===== config.mk =====
export PLATFORM = ihp-sg13g2
export DESIGN_NAME = mix_channel_sequencer
export DESIGN_NICKNAME = d
export VERILOG_FILES = /design/src/rtl/mfda_ctrl_pkg.sv /design/src/rtl/phase_timer.sv /design/src/rtl/mix_channel_sequencer.sv
export SDC_FILE = /design/constraint.sdc
export NUM_CORES = 1
export LEC_CHECK = 0
export ABC_AREA = 0
export BUFFER_PORTS_ARGS = -buffer_cell sg13g2_buf_1
export CAP_MARGIN = 40
export CORE_MARGIN = 22
export CORE_UTILIZATION = 57
export DETAILED_ROUTE_END_ITERATION = 6
export PLACE_DENSITY = 0.85
export SLEW_MARGIN = 40
export SYNTH_ARGS = -nofsm -noshare
export SYNTH_HDL_FRONTEND = slang
export SYNTH_SLANG_ARGS = --single-unit

===== constraint.sdc =====
create_clock -name clk -period 2.1 [get_ports clk]
set_clock_uncertainty 0.05 [all_clocks]
set_input_delay 0.42 -clock clk [delete_from_list [all_inputs] [get_ports clk]]
set_output_delay 0.42 -clock clk [all_outputs]
set_load 0.005 [all_outputs]

===== src/rtl/mfda_ctrl_pkg.sv =====
// Shared types for the reagent mixer sequencer: FSM state encoding, default counter width,
// and the phase-skip helper that picks the next non-empty phase.
// No ports (package).
package mfda_ctrl_pkg;

  localparam int CNT_W_DEF = 16;

  typedef enum logic [2:0] {
    IDLE,
    SCAN,
    DOSE_A,
    DOSE_B,
    MIX,
    SETTLE,
    READ,
    FINISH
  } seq_state_e;

  // Returns the first phase after 'cur' whose duration is non-zero (nz = {settle, mix, b, a}).
  // Zero-length phases are skipped entirely; READ is always the fallback.
  function automatic seq_state_e next_phase(input seq_state_e cur, input logic [3:0] nz);
    seq_state_e nxt;
    nxt = READ;
    if (nz[3] && (cur inside {SCAN, DOSE_A, DOSE_B, MIX})) nxt = SETTLE;
    if (nz[2] && (cur inside {SCAN, DOSE_A, DOSE_B}))      nxt = MIX;
    if (nz[1] && (cur inside {SCAN, DOSE_A}))              nxt = DOSE_B;
    if (nz[0] && (cur == SCAN))                            nxt = DOSE_A;
    return nxt;
  endfunction

endpackage


===== src/rtl/phase_timer.sv =====
// Purpose: loadable down-counter timing one sequencer phase; expire marks the phase's last cycle.
// Latency: value loaded on the edge where i_load is high; o_expire is combinational from the count.
// Backpressure: none. Ports: clk, rst_n, i_load, i_value (duration), o_expire.
module phase_timer #(
  parameter int CNT_W = 16
) (
  input  logic             clk,
  input  logic             rst_n,
  input  logic             i_load,
  input  logic [CNT_W-1:0] i_value,
  output logic             o_expire
);

  logic [CNT_W-1:0] r_cnt;

  // Counts down and parks at zero; never wraps.
  always_ff @(posedge clk or negedge rst_n) begin
    if (!rst_n) begin
      r_cnt <= '0;
    end else if (i_load) begin
      r_cnt <= i_value;
    end else if (r_cnt != '0) begin
      r_cnt <= r_cnt - 1'b1;
    end
  end

  // A count of 1 is the last cycle of the phase; a count of 0 (loaded with 0) expires at once.
  assign o_expire = (r_cnt <= CNT_W'(1));

endmodule


===== src/rtl/mix_channel_sequencer.sv =====
// Purpose: walks enabled mixer channels in ascending order: valve A, valve B, pump, settle, detector read.
// Latency: SCAN costs 1 cycle per channel; phases chain back-to-back; done pulses 2 cycles after start with no channels.
// Backpressure: READ holds det_req until det_ack; abort returns to IDLE on the next cycle without done.
// Ports: clk/rst_n, start/abort, ch_enable + four durations (latched at start), valve_a/valve_b/mix_pump drives,
//        det_req/det_ch/det_ack/det_flag detector handshake, result flags, busy, done.
module mix_channel_sequencer
  import mfda_ctrl_pkg::*;
#(
  parameter int NUM_CH = 12,
  parameter int CNT_W  = CNT_W_DEF
) (
  input  logic                      clk,
  input  logic                      rst_n,
  input  logic                      start,
  input  logic                      abort,
  input  logic [NUM_CH-1:0]         ch_enable,
  input  logic [CNT_W-1:0]          dose_a_cyc,
  input  logic [CNT_W-1:0]          dose_b_cyc,
  input  logic [CNT_W-1:0]          mix_cyc,
  input  logic [CNT_W-1:0]          settle_cyc,
  output logic [NUM_CH-1:0]         valve_a,
  output logic [NUM_CH-1:0]         valve_b,
  output logic [NUM_CH-1:0]         mix_pump,
  output logic                      det_req,
  output logic [$clog2(NUM_CH)-1:0] det_ch,
  input  logic                      det_ack,
  input  logic                      det_flag,
  output logic [NUM_CH-1:0]         result,
  output logic                      busy,
  output logic                      done
);

  localparam int CH_W  = $clog2(NUM_CH);
  localparam int PTR_W = CH_W + 1;  // pointer must be able to reach NUM_CH (past the last channel)

  seq_state_e        r_state;
  seq_state_e        w_state_nxt;
  logic [NUM_CH-1:0] r_en;
  logic [NUM_CH-1:0] r_result;
  logic [CNT_W-1:0]  r_dur_a;
  logic [CNT_W-1:0]  r_dur_b;
  logic [CNT_W-1:0]  r_dur_m;
  logic [CNT_W-1:0]  r_dur_s;
  logic [CH_W-1:0]   r_ch;
  logic [PTR_W-1:0]  r_ptr;
  logic [3:0]        w_nz;
  logic              w_found;
  logic [CH_W-1:0]   w_sel;
  logic              w_load;
  logic [CNT_W-1:0]  w_load_val;
  logic              w_expire;
  logic [NUM_CH-1:0] w_onehot;
  logic              w_take_start;
  logic              w_take_ack;

  assign w_nz = {(r_dur_s != '0), (r_dur_m != '0), (r_dur_b != '0), (r_dur_a != '0)};

  // Lowest enabled channel at or above the pointer.
  always_comb begin
    w_found = 1'b0;
    w_sel   = '0;
    for (int i = 0; i < NUM_CH; i++) begin
      if (!w_found && r_en[i] && (i >= int'(r_ptr))) begin
        w_found = 1'b1;
        w_sel   = CH_W'(i);
      end
    end
  end

  always_comb begin
    w_state_nxt = r_state;
    case (r_state)
      IDLE:                        if (start) w_state_nxt = SCAN;
      SCAN:                        w_state_nxt = w_found ? next_phase(SCAN, w_nz) : FINISH;
      DOSE_A, DOSE_B, MIX, SETTLE: if (w_expire) w_state_nxt = next_phase(r_state, w_nz);
      READ:                        if (det_ack) w_state_nxt = SCAN;
      FINISH:                      w_state_nxt = IDLE;
      default:                     w_state_nxt = IDLE;
    endcase
    if (abort) w_state_nxt = IDLE;
  end

  // The single timer is reloaded on every state change; only timed phases care about its value.
  always_comb begin
    w_load_val = '0;
    case (w_state_nxt)
      DOSE_A:  w_load_val = r_dur_a;
      DOSE_B:  w_load_val = r_dur_b;
      MIX:     w_load_val = r_dur_m;
      SETTLE:  w_load_val = r_dur_s;
      default: w_load_val = '0;
    endcase
  end

  assign w_load = (w_state_nxt != r_state);

  phase_timer #(.CNT_W(CNT_W)) u_timer (
    .clk      (clk),
    .rst_n    (rst_n),
    .i_load   (w_load),
    .i_value  (w_load_val),
    .o_expire (w_expire)
  );

  assign w_take_start = (r_state == IDLE) && start && !abort;
  assign w_take_ack   = (r_state == READ) && det_ack && !abort;

  always_ff @(posedge clk or negedge rst_n) begin
    if (!rst_n) begin
      r_state  <= IDLE;
      r_en     <= '0;
      r_dur_a  <= '0;
      r_dur_b  <= '0;
      r_dur_m  <= '0;
      r_dur_s  <= '0;
      r_ch     <= '0;
      r_ptr    <= '0;
      r_result <= '0;
    end else begin
      r_state <= w_state_nxt;
      if (w_take_start) begin
        r_en     <= ch_enable;
        r_dur_a  <= dose_a_cyc;
        r_dur_b  <= dose_b_cyc;
        r_dur_m  <= mix_cyc;
        r_dur_s  <= settle_cyc;
        r_ptr    <= '0;
        r_result <= '0;
      end
      if ((r_state == SCAN) && w_found) begin
        r_ch <= w_sel;
      end
      if (w_take_ack) begin
        r_result[r_ch] <= det_flag;
        r_ptr          <= PTR_W'(r_ch) + PTR_W'(1);
      end
    end
  end

  // Drives decode straight from the state register so an async reset drops them immediately.
  assign w_onehot = NUM_CH'(1) << r_ch;
  assign valve_a  = (r_state == DOSE_A) ? w_onehot : '0;
  assign valve_b  = (r_state == DOSE_B) ? w_onehot : '0;
  assign mix_pump = (r_state == MIX)    ? w_onehot : '0;
  assign det_req  = (r_state == READ);
  assign det_ch   = r_ch;
  assign result   = r_result;
  assign busy     = (r_state != IDLE) && (r_state != FINISH);
  assign done     = (r_state == FINISH);

endmodule


## Yosys cells after proc, flatten, opt, wreduce, memory -nomap -nowiden

Cells that the tools add are included.

| storage, ports and cells | value |
|---|---|
| bits in registers | 116 |
| output and inout bits | 55 |

| operators by class | value |
|---|---|
| magnitude comparators | 15 |
| shift operators | 1 |
| reduce and logical (&&, ||, !) cells | 59 |
| equality and inequality tests | 13 |
| mux-type cells | 50 |
| add/subtract/negate cells | 2 |

Operators with widths:

| kind | number |
|---|---|
| $reduce_bool A16 Y1 | 5 |
| $pmux W16 S4 | 1 |
| $mux W12 | 5 |
| $logic_and A1 B1 Y1 | 34 |
| $mux W3 | 11 |
| $mux W16 | 2 |
| $mux W4 | 8 |
| $ge A3 B5 Y1 const A | 4 |
| $ge A4 B5 Y1 const A | 4 |
| $eq A3 B3 Y1 const B | 6 |
| $le A16 B1 Y1 const B | 1 |
| $sub A16 B1 Y16 const B | 1 |
| $pmux W3 S5 | 1 |
| $mux W1 | 14 |
| $bwmux W12 | 1 |
| $eq A3 B2 Y1 const B | 4 |
| $logic_not A1 Y1 | 12 |
| $shl A1 B4 Y12 const A | 1 |
| $ge A1 B5 Y1 const A | 2 |
| $ge A2 B5 Y1 const A | 2 |
| $mux W5 | 2 |
| $mux W2 | 4 |
| $reduce_bool A2 Y1 | 3 |
| $reduce_bool A3 Y1 | 2 |
| 10 further kinds | 10 |

## Depth between registers and ports, before layout

Gate-level depths: netlist of the first run.

| logic depth | value |
|---|---|
| word-level depth | 53 |
| depth in mapped cells | 13 |
| mapped depth without buffers | 9 |

## Modules after synthesis

From an unflattened synthesis of the first run, not the netlist that was laid out.

| second synthesis, totals | value |
|---|---|
| cell total of the unflattened synthesis | 671 |
| area, all modules | 11878.1 um^2 |

Modules (own cells, without submodules):

| module | area each (um^2) | instances | seq. area each (um^2) | cells each |
|---|---|---|---|---|
| mix_channel_sequencer | 10198.0 | 1 | 4898.9 | 566 |
| phase_timer | 1680.1 | 1 | 783.8 | 105 |

## Least setup slack after synthesis of the first run

No wires, ideal clock.

| timing path | value |
|---|---|
| kind | flip-flop to flip-flop |
| start | register u_timer.r_cnt[2] |
| end | register u_timer.r_cnt[9] |
| arrival time | 1.732 ns |
| stages on the path, launching flop included | 13 |
| buffers on the path | 4 |
| path slack | 0.196 ns |
| setup time | 0.122 ns |
| cell sequence | dfrbpq_1 > nor4_2 > nand4_1 > buf_4 > a22oi_1 > a22oi_1 > nor4_2 > buf_8 > mux2_1 > nor4_2 > buf_8 > buf_8 > mux2_1 |

| on the way | value |
|---|---|
| cells in the longest elaborated chain, start to end | 7 |

Ends and longest elaborated chain:

| element | line | source |
|---|---|---|
| start: declaration | phase_timer.sv:14 | `logic [CNT_W-1:0] r_cnt;` |
| start signal: assignment | phase_timer.sv:21 | `r_cnt <= i_value;` |
| start signal: assignment | phase_timer.sv:23 | `r_cnt <= r_cnt - 1'b1;` |
| $le A16 B1 Y1 | phase_timer.sv:28 | `assign o_expire = (r_cnt <= CNT_W'(1));` |
| $mux W3 | mix_channel_sequencer.sv:75 | `DOSE_A, DOSE_B, MIX, SETTLE: if (w_expire) w_state_nxt = next_phase(r_state, w_nz);` |
| $pmux W3 S5 | mix_channel_sequencer.sv:72 | `case (r_state)` |
| $mux W3 | mix_channel_sequencer.sv:80 | `if (abort) w_state_nxt = IDLE;` |
| $eq A3 B3 Y1 / $eq A3 B2 Y1 (equally long branches) | mix_channel_sequencer.sv:86 | `case (w_state_nxt)` |
| $pmux W16 S4 | mix_channel_sequencer.sv:86 |  |
| $mux W16 | phase_timer.sv:20 | `end else if (i_load) begin` |

Several ways; a longest one is shown, not always the timed one. The select of a mux whose other input is x is not followed.
A chain may end at the register's enable or synchronous reset.

## Worst setup path after layout of the first run

| timing path | value |
|---|---|
| start | register r_dur_a[1] |
| end | register u_timer.r_cnt[2] |

| on the way | value |
|---|---|
| cells in the longest elaborated chain, start to end | 9 |

Ends and longest elaborated chain:

| element | line | source |
|---|---|---|
| start: declaration | mix_channel_sequencer.sv:40 | `logic [CNT_W-1:0] r_dur_a;` |
| start signal: assignment | mix_channel_sequencer.sv:123 | `r_dur_a <= dose_a_cyc;` |
| $reduce_bool A16 Y1 (*) | mix_channel_sequencer.sv:56 | `assign w_nz = {(r_dur_s != '0), (r_dur_m != '0), (r_dur_b != '0), (r_dur_a != '0)};` |
| $logic_and A1 B1 Y1 | mfda_ctrl_pkg.sv:27 | `if (nz[0] && (cur == SCAN)) nxt = DOSE_A;` |
| $mux W3 | mfda_ctrl_pkg.sv:27 |  |
| $mux W3 | mix_channel_sequencer.sv:75 |  |
| $pmux W3 S5 (*) | mix_channel_sequencer.sv:72 |  |
| $mux W3 (*) | mix_channel_sequencer.sv:80 |  |
| $eq A3 B3 Y1 / $eq A3 B2 Y1 (equally long branches) | mix_channel_sequencer.sv:86 |  |
| $pmux W16 S4 | mix_channel_sequencer.sv:86 |  |
| $mux W16 | phase_timer.sv:20 |  |

Mark *: on every way between the ends. The rest lies on a longest branch, timed or not.

==> impl_metrics.env, run 1 <==
export IMPL_vias_per_cell=6.654
export IMPL_drt_total_wl_um=28600
export IMPL_switchingPower_uw=2651
export IMPL_final_cell_mix="buf_1, dfrbpq_1, mux2_1"
export IMPL_yosysSeqAreaShare=0.4695
export IMPL_outcome="complete, but fails checks"
export IMPL_netlist_instances=671
export IMPL_critPathBufInv=1
export IMPL_pwr_density_cell_mw_per_mm2=708.1
export IMPL_vias=6062
export IMPL_critical_path_max_stage_delay_ps=260
export IMPL_power_leakage_uw=0.5017
export IMPL_dieHeight_um=189.7
export IMPL_drv_fanout=1
export IMPL_worst_pin_slew_ps=313.9
export IMPL_dp_cells=836
export IMPL_cts_root_buffer="buf_8"
export IMPL_cp_cell_sequence="nor4_1 -> nand4_1 -> nor2_1 -> a21o_1 -> a221oi_1 -> nor4_2 -> buf_1 -> nand2_1 -> o21ai_1 -> mux2_1"
export IMPL_track_usage=0.1037
export IMPL_stdcell_count=911
export IMPL_cp_start_kind="flip-flop"
export IMPL_synth_nets=753
export IMPL_globalplace_congestion=0.5527
export IMPL_syn_area_mm2=0.01210
export IMPL_drv_cap=0
export IMPL_overflow=0
export IMPL_grt_pass1_vias=5941
export IMPL_rsz0062_at_grt="true"
export IMPL_clockBufferDepth=3
export IMPL_timing_slew_headroom=0.8748
export IMPL_antennaDiodeCount=0
export IMPL_die_w_um=189.7
export IMPL_insertion_delay_ps=370
export IMPL_critPathSlowestCell="nor4_2"
export IMPL_synth_comb_area_leader="multiplexers"
export IMPL_multi_input_area_mm2=0.005661
export IMPL_drcViolationCount=0
export IMPL_seqPwrFrac=0.451
export IMPL_synth_mux_area_frac=0.1854
export IMPL_portBuffers=136
export IMPL_fillCellCount=875
export IMPL_drt_first_pass_iters=5
export IMPL_max_freq_mhz=464.4
export IMPL_h_tree_depth=5
export IMPL_ant_nets=0
export IMPL_crit_family="simple AND/OR/NAND/NOR gates"
export IMPL_switching_share=0.2519
export IMPL_grt_pass1_wl_um=42890
export IMPL_grt_max_degree=17
export IMPL_avgSynthCellArea_um2=18.04
export IMPL_ys_seq_elements=116
export IMPL_yosysWarningCount=1
export IMPL_vdd_ir_drop_max_mv=37.52
export IMPL_slew_viol_final=0
export IMPL_drt_iter0_markers=484
export IMPL_pin_count=137
export IMPL_violations="max-fanout violations, negative setup slack"
export IMPL_hp_class="in2reg"
export IMPL_initial_utilization=0.5794
export IMPL_required_ps=2290
export IMPL_antenna_found_initial=0
export IMPL_fp_coreArea_mm2=0.02089
export IMPL_ctsHoldBuffers=0
export IMPL_dieArea_mm2=0.03599
export IMPL_ys_flop_type="dfrbpq_1"
export IMPL_path_max_fanout=7
export IMPL_min_period_ps=2153
export IMPL_yosys_area_share_simple=0.1829
export IMPL_drive_above_1_share=0.1416
export IMPL_syn_to_final_growth_pct=22.77
export IMPL_clock_sinks=116
export IMPL_setup_worst_path_end_class="flip-flop"
export IMPL_final_common_cell="buf_1"
export IMPL_synth_top_area_cell="dfrbpq_1"
export IMPL_clockPowerShare=0.301
export IMPL_worstPathArrival_ps=2350
export IMPL_power_share_combinational=0.248
export IMPL_drt_wirelength_per_cell_um=31.39
export IMPL_rows=38
export IMPL_synth_distinct_cells=37
export IMPL_seqCellArea_mm2=0.005695
export IMPL_synth_xor_area_frac=0.007195
export IMPL_cts_buffers=49
export IMPL_p_total_uw=10520
export IMPL_synth_compound_area_frac=0.08678
export IMPL_path_clk_slew_ps=20
export IMPL_tapCellCount=0
export IMPL_fin_setup_tns_ps=-414.8
export IMPL_finalWorstSetupSlack_ps=-53.14
export IMPL_internal_power_uw=7871
export IMPL_setup_viol=16
export IMPL_cts_tree="done"
export IMPL_hold_viol_final=0
export IMPL_dp_slack_ps=7.271
export IMPL_hpwl_um=20130
export IMPL_hold_worst_slack_ps=179.1
export IMPL_path_class="reg2reg"
export IMPL_fin_crit_sh=1.025
export IMPL_synth_area_leaders="dfrbpq_1, mux2_1, o21ai_1"
export IMPL_nNetsFinal=983
export IMPL_synth_top_area_frac=0.4695
export IMPL_ff2ff_setup_slack_ps=-50
-- flip-flops by register name (all words and copies together), names as in the netlist --
| signal | flops |
|---|---|
| det_ch | 4 |
| r_dur_a | 16 |
| r_dur_b | 16 |
| r_dur_m | 16 |
| r_dur_s | 16 |
| r_en | 12 |
| r_ptr | 5 |
| r_state | 3 |
| result | 12 |
| u_timer.r_cnt | 16 |
-- layout make-up --
type                    count  share of cell area
flip-flops and latches    116              0.3833
multi-input cells         479              0.3810
repair buffers            225              0.1192
clock buffers              49              0.1012
inverters                  30             0.01099
clock inverters            12            0.004396
-- kinds of logic after synthesis --
| kind of cell | after synthesis |
|---|---|
| buf+inv | 76 |
| xor+xnor | 6 |
| flops | 116 |
| compound gates | 107 |
| mux | 122 |
| simple gates | 244 |
-- metrics by stage --
stage | util | instance area, um2
2_1_floorplan | - | 12100
3_3_place_gp | 0.6240 | 13040
3_5_place_dp | 0.6240 | 13040
4_1_cts | 0.7055 | 14740
5_1_grt | 0.7113 | 14860
6_report | 0.7113 | 14860
-- power by group through the flow --
stage | registers [uW] | logic (uW) | clock network [uW]
CTS | 4700 | 2500 | 3170
detailed placement | 4690 | 2370 | 0
finish | 4750 | 2610 | 3170
global placement | 4660 | 2280 | 0
floorplan | 4450 | 2060 | 0
global route | 4830 | 2780 | 3290
-- tightest hold or removal path: cells and delay by family --
family          cells  cell delay (ps)
compound gates      1               40
simple gates        1               40
buf+inv             1               50
-- cells in the mapped netlist, types with 5 or more instances --
cell      count
o21ai_1      62
mux2_1      105
nand4_1       6
inv_1        30
buf_1        23
mux2_2       17
buf_4         5
nand3_1      12
nand2_2      11
nand2b_1     21
nor4_1       14
a21o_1       10
and2_1        8
a221oi_1      5
nor2_1       75
buf_8        15
a22oi_1       6
nor2b_1      12
nand2_1      52
nor4_2       10
dfrbpq_1    116
nor3_1        8
a21oi_1      23
-- final timing paths --
kind / start / to / cells after the start
setup / recovery: r_dur_a[1]$_DFFE_PN0P_ / u_timer.r_cnt[2]$_DFFE_PN0P_ / 10
setup reg to reg: r_dur_a[1]$_DFFE_PN0P_ / u_timer.r_cnt[2]$_DFFE_PN0P_ / 10
hold reg to reg: result[1]$_DFF_PN0_ / result[1]$_DFF_PN0_ / 2
hold / removal: ch_enable[3] / r_en[3]$_DFFE_PN0P_ / 3
min in group asynchronous: rst_n / r_dur_s[6]$_DFFE_PN0P_ / 2
max in group asynchronous: rst_n / u_timer.r_cnt[7]$_DFFE_PN0P_ / 3
-- what timing repair did --
item,CTS,global route
setup buffers,8,6
gates resized for setup,13,16
pin swaps,6,9
setup endpoints to repair,16,16
-- per-layer routing --
metal   vias up  global-route usage  share of wire  wire [um]
Metal5        -                   0         0.0025         72
Metal4       10            0.002989          0.066       1897
Metal3      303              0.1469           0.39      11210
Metal2     2862              0.2811           0.54      15420
Metal1     2887                   -              -          -
(Power assumes the default switching activity.)
==> run 2: changes to the inputs <==
--- a/config.mk
+++ b/config.mk
@@ -11,7 +11,7 @@
 export CORE_MARGIN = 22
 export CORE_UTILIZATION = 57
 export DETAILED_ROUTE_END_ITERATION = 6
-export PLACE_DENSITY = 0.85
+export PLACE_DENSITY = 0.83
 export SLEW_MARGIN = 40
 export SYNTH_ARGS = -nofsm -noshare
 export SYNTH_HDL_FRONTEND = slang
==> run 2 against run 1 <==
  * The run still ends with max-fanout violations, negative setup slack unresolved
  * Routed wire length up 0.45%
  * Worst setup slack got worse by 4.4 ps
  * Via count is 0.25% higher
  * Die area did not move
  * Clock-buffer cell count is the same
  * First-iteration DRC count grew 19%
  * Clock power up 1%
  * Final area up 0.23%
  * Final cell count grew 1.4%
==> impl_metrics.env, run 2 (synthesis results as in run 1) <==
export IMPL_outcome="complete, but fails checks"
export IMPL_violations="max-fanout violations, negative setup slack"
export IMPL_vias_per_cell=6.577
export IMPL_tapCellCount=0
export IMPL_overflow=0
export IMPL_fp_coreArea_mm2=0.02089
export IMPL_final_cell_mix="buf_1, dfrbpq_1, mux2_1"
export IMPL_rsz0062_at_grt="true"
export IMPL_clockBufferDepth=3
export IMPL_setup_worst_path_end_class="flip-flop"
export IMPL_initial_utilization=0.5794
export IMPL_antenna_found_initial=0
export IMPL_drv_fanout=1
export IMPL_drt_total_wl_um=28730
export IMPL_globalplace_congestion=0.5429
export IMPL_min_from="ch_enable[2]"
export IMPL_cts_tree="done"
export IMPL_dieArea_mm2=0.03599
export IMPL_max_freq_mhz=463.5
export IMPL_wl_metal2_um=15130
export IMPL_power_leakage_uw=0.5049
export IMPL_hp_class="in2reg"
export IMPL_path_max_fanout=8
export IMPL_worst_pin_slew_ps=353.9
export IMPL_antennaDiodeCount=0
export IMPL_worstPathArrival_ps=2350
export IMPL_pwr_density_cell_mw_per_mm2=705.7
export IMPL_path_clk_slew_ps=20
export IMPL_rows=38
export IMPL_hpwl_um=20610
export IMPL_hold_viol_final=0
export IMPL_drv_cap=0
export IMPL_setup_viol=4
export IMPL_wl_metal4_um=2282
export IMPL_die_w_um=189.7
export IMPL_h_tree_depth=5
export IMPL_pin_count=137
export IMPL_r2r_start="r_state[1]$_DFF_PN0_"
export IMPL_slew_viol_final=0
export IMPL_critPathLaunch="r_state[1]$_DFF_PN0_"
export IMPL_drive_above_1_share=0.1353
export IMPL_cp_start_kind="flip-flop"
export IMPL_ant_nets=0
export IMPL_syn_to_final_growth_pct=23.05
export IMPL_grt_pass1_vias=6013
export IMPL_finalWorstSetupSlack_ps=-57.52
export IMPL_route_metal3_wl_um=11310
export IMPL_drt_first_pass_iters=5
export IMPL_path_class="reg2reg"
export IMPL_fillCellCount=858
export IMPL_fin_crit_sh=1.027
export IMPL_drt_iter0_markers=577
export IMPL_drcViolationCount=0
export IMPL_nNetsFinal=996
export IMPL_hold_worst_slack_ps=168.6
export IMPL_ctsHoldBuffers=0
export IMPL_insertion_delay_ps=380
export IMPL_vdd_ir_drop_max_mv=9.469
export IMPL_clock_sinks=116
export IMPL_timing_slew_headroom=0.8588
export IMPL_required_ps=2290
export IMPL_final_common_cell="buf_1"
export IMPL_drt_wirelength_per_cell_um=31.09
export IMPL_grt_max_degree=17
export IMPL_min_period_ps=2158
export IMPL_ff2ff_setup_slack_ps=-60
export IMPL_portBuffers=136
export IMPL_fin_setup_tns_ps=-116.4
export IMPL_grt_pass1_wl_um=42160
export IMPL_cts_buffers=49
export IMPL_vias=6077
export IMPL_track_usage=0.1022
export IMPL_dieHeight_um=189.7
export IMPL_cts_root_buffer="buf_8"
==> run 2: cell count changes in the layout (fill, tap and decap cells not counted), moves of 2 or more <==
cell      previous run  this run
nor4_2              16        14
dfrbpq_1           109       112
buf_4                3         6
dfrbpq_2             7         4
buf_1              202       215
nor4_1               8        10
==> run 2: cell type report <==
| class | count | area (um2) | area share |
|---|---|---|---|
| clock buffers | 49 | 1504 | 0.1010 |
| multi-input cells | 479 | 5641 | 0.3787 |
| clock inverters | 12 | 65.32 | 0.004385 |
| flip-flops and latches | 116 | 5690 | 0.3820 |
| repair buffers | 238 | 1831 | 0.1229 |
| inverters | 30 | 163.3 | 0.01096 |
==> run 2: worst max-delay path, cell delays in order (launching register included) <==
cell	delay, ps
dfrbpq_1	240
buf_1	130
buf_1	160
nand2b_1	100
a21oi_1	110
a21oi_1	140
and2_1	120
a221oi_1	200
nand2_1	100
or3_1	220
buf_2	160
o21ai_1	160
mux2_1	140
==> run 2: repair_timing <==
item,4_1_cts,5_1_grt
pin swaps,3,10
resized for setup,8,14
setup buffers,4,9
endpoints found under the setup margin,16,16
==> run 2: path summary, 6_finish.rpt <==
path	end	cells past startpoint
setup / recovery	u_timer.r_cnt[12]$_DFFE_PN0P_	12
hold / removal	r_en[2]$_DFFE_PN0P_	3
setup reg to reg	u_timer.r_cnt[12]$_DFFE_PN0P_	12
hold reg to reg	result[0]$_DFF_PN0_	2
max in group asynchronous	result[2]$_DFF_PN0_	3
min in group asynchronous	r_en[2]$_DFFE_PN0P_	2
==> run 2: per-layer routing <==
metal | GRT usage | vias up | part of all wire
Metal3 | 0.1466 | 344 | 0.39
Metal4 | 0.005231 | 12 | 0.079
Metal5 | 0 | - | 0.00042
Metal2 | 0.2723 | 2805 | 0.53
Metal1 | - | 2916 | -
==> run 2: stage by stage <==
stage	total power, uW	area, um2	util	instances	setup WS (ps)
2_1_floorplan	6511	12100	-	671	196.0
3_3_place_gp	6953	13130	0.6284	850	-28.07
3_5_place_dp	7073	13130	0.6284	850	-81.37
4_1_cts	10370	14770	0.7071	915	12.36
5_1_grt	10890	14890	0.7130	924	-142.3
6_report	10510	14890	0.7130	924	-57.52
==> run 2: power breakdown <==
part,total [uW],internal (uW),switching (uW)
logic,2600,1410,1190
clock network,3210,2270,935
registers,4700,4150,548
total,10500,7840,2670
==> run 3: changes to the inputs <==
--- a/config.mk
+++ b/config.mk
@@ -6,12 +6,12 @@
 export NUM_CORES = 1
 export LEC_CHECK = 0
 export ABC_AREA = 0
-export BUFFER_PORTS_ARGS = -buffer_cell sg13g2_buf_1
 export CAP_MARGIN = 40
 export CORE_MARGIN = 22
-export CORE_UTILIZATION = 57
+export CORE_UTILIZATION = 60
 export DETAILED_ROUTE_END_ITERATION = 6
-export PLACE_DENSITY = 0.83
+export DONT_BUFFER_PORTS = 1
+export PLACE_DENSITY = 0.79
 export SLEW_MARGIN = 40
 export SYNTH_ARGS = -nofsm -noshare
 export SYNTH_HDL_FRONTEND = slang
==> run 3 against run 2 <==
  * The run ends with max-fanout violations unresolved
  * Sequential cell count stayed put
  * Power is 2.3% lower
  * First-iteration DRC count is 24% lower
  * Final cell count is 19% lower
  * Routed wire length is 12% lower
  * Global-route usage is 0.52 points lower
  * Clock power is 1% lower
  * Highest routed layer unchanged
==> impl_metrics.env, run 3 (synthesis results as in run 1) <==
export IMPL_h_tree_depth=5
export IMPL_final_cell_mix="dfrbpq_1, mux2_1, nor2_1"
export IMPL_cts_buffers=49
export IMPL_ant_nets=0
export IMPL_postPlaceCellArea_mm2=0.01188
export IMPL_min_from="abort"
export IMPL_final_common_cell="dfrbpq_1"
export IMPL_rr_endpoint="u_timer.r_cnt[15]$_DFFE_PN0P_"
export IMPL_path_class="reg2reg"
export IMPL_tapCellCount=0
export IMPL_vdd_ir_drop_max_mv=14.38
export IMPL_critPathBufInv=3
export IMPL_hold_viol_final=0
export IMPL_vias=5230
export IMPL_min_period_ps=2096
export IMPL_grt_pass1_vias=5220
export IMPL_overflow=0
export IMPL_die_w_um=186.0
export IMPL_drv_cap=0
export IMPL_hold_worst_slack_ps=65.01
export IMPL_rows=37
export IMPL_pin_count=137
export IMPL_fillCellCount=820
export IMPL_fin_setup_tns_ps=0
export IMPL_worstPathArrival_ps=2290
export IMPL_cts_tree="done"
export IMPL_max_freq_mhz=477.2
export IMPL_track_usage=0.09698
export IMPL_worst_pin_slew_ps=284.6
export IMPL_hp_class="in2reg"
export IMPL_finalInstanceArea_mm2=0.01369
export IMPL_timing_slew_headroom=0.8865
export IMPL_grt_pass1_wl_um=37520
export IMPL_grt_max_degree=117
export IMPL_portBuffers=0
export IMPL_antenna_found_initial=0
export IMPL_cp_start_kind="flip-flop"
export IMPL_nNetsFinal=825
export IMPL_holdPathEnd="r_state[2]$_DFF_PN0_"
export IMPL_pwr_density_cell_mw_per_mm2=749.8
export IMPL_worstRegToRegCells=11
export IMPL_insertion_delay_ps=360
export IMPL_critical_path_max_stage_delay_ps=220
export IMPL_dp_cells=677
export IMPL_required_ps=2290
export IMPL_drt_wirelength_per_cell_um=33.49
export IMPL_clockBufferDepth=3
export IMPL_slew_viol_final=0
export IMPL_cp_cell_sequence="nor4_2 -> nand4_1 -> buf_2 -> a221oi_1 -> nor3_2 -> nor4_2 -> mux2_1 -> nor4_2 -> buf_2 -> buf_8 -> mux2_1"
export IMPL_setup_viol=0
export IMPL_ctsHoldBuffers=0
export IMPL_vias_per_cell=6.946
export IMPL_clock_sinks=116
export IMPL_stdcell_count=753
export IMPL_drv_fanout=1
export IMPL_violations="max-fanout violations"
export IMPL_path_max_fanout=8
export IMPL_fin_crit_sh=0.9980
export IMPL_syn_to_final_growth_pct=13.10
export IMPL_cts_root_buffer="buf_8"
export IMPL_hpwl_um=18270
export IMPL_initial_utilization=0.6112
export IMPL_power_leakage_uw=0.5012
export IMPL_dieArea_mm2=0.03461
export IMPL_antennaDiodeCount=0
export IMPL_outcome="complete, but fails checks"
export IMPL_path_clk_slew_ps=30
export IMPL_r2r_start="r_dur_s[10]$_DFFE_PN0P_"
export IMPL_drt_first_pass_iters=5
export IMPL_drive_above_1_share=0.1620
export IMPL_crit_family="simple AND/OR/NAND/NOR gates"
export IMPL_p_total_uw=10270
export IMPL_fp_coreArea_mm2=0.01980
export IMPL_dieHeight_um=186.0
export IMPL_cpMostUsedCell="nor4_2"
export IMPL_globalplace_congestion=0.5507
export IMPL_critPathSlowestCell="dfrbpq_1"
export IMPL_setup_worst_path_end_class="flip-flop"
export IMPL_drt_iter0_markers=440
export IMPL_rsz0062_at_grt="true"
export IMPL_drcViolationCount=0
export IMPL_drt_total_wl_um=25220
export IMPL_hold_path_depth=1
export IMPL_ff2ff_setup_slack_ps=4
==> run 3: changes by cell type in the layout (fill, tap and decap cells not counted), sizes merged <==
cell | previous run | this run
buf | 287 | 116
==> run 3: routing by layer <==
metal,wire length [um],share of wire,vias to the layer above,GRT usage
Metal1,-,-,2576,-
Metal2,13570,0.54,2461,0.2539
Metal3,10420,0.41,186,0.1432
Metal4,1176,0.047,7,0.004640
Metal5,51,0.0020,-,0
==> run 3: timing repair <==
item	CTS	global route
gates resized for setup	4	19
setup buffers	2	13
endpoints found under the setup margin	16	16
endpoints found under the hold margin	0	0
pin swaps	1	11
==> run 3: layout make-up <==
type	count	area, um2	share of cell area
sequential	116	5688	0.4155
timing repair buffer	67	627.8	0.04586
clock inverter	12	65.32	0.004771
inverter	30	163.3	0.01193
clock buffer	49	1504	0.1099
multi-input combinational	479	5641	0.4121
==> run 3: where the power goes <==
group | switching [uW] | total [uW] | internal [uW]
Combinational | 1030 | 2390 | 1360
Clock | 898 | 3170 | 2270
Sequential | 558 | 4710 | 4150
==> run 3: worst max path at each step <==
stage	slack, ps	endpoint	cells past startpoint	startpoint
final	4	u_timer.r_cnt[15]$_DFFE_PN0P_	11	r_dur_s[10]$_DFFE_PN0P_
after global routing	-60	u_timer.r_cnt[9]$_DFFE_PN0P_	11	r_dur_s[10]$_DFFE_PN0P_
after CTS	20	u_timer.r_cnt[15]$_DFFE_PN0P_	10	u_timer.r_cnt[2]$_DFFE_PN0P_
after detailed placement	-20	u_timer.r_cnt[12]$_DFFE_PN0P_	12	r_dur_s[9]$_DFFE_PN0P_
after global placement	8	u_timer.r_cnt[12]$_DFFE_PN0P_	12	r_dur_s[9]$_DFFE_PN0P_
after floorplan	200	u_timer.r_cnt[9]$_DFFE_PN0P_	12	u_timer.r_cnt[2]$_DFFE_PN0P_
==> run 3: through the flow <==
stage	util	setup slack, ps
finish	0.6913	4.293
global route	0.6913	-59.80
CTS	0.6807	24.08
detailed placement	0.5998	-22.15
global placement	0.5998	7.905
floorplan	-	196.0
==> run 3: worst register-to-register path: cells and delay by family, from the launching register on <==
kind | cells | stage delay, ps
simple gates | 5 | 770
mux | 2 | 380
buf+inv | 3 | 350
flops | 1 | 220
compound gates | 1 | 200
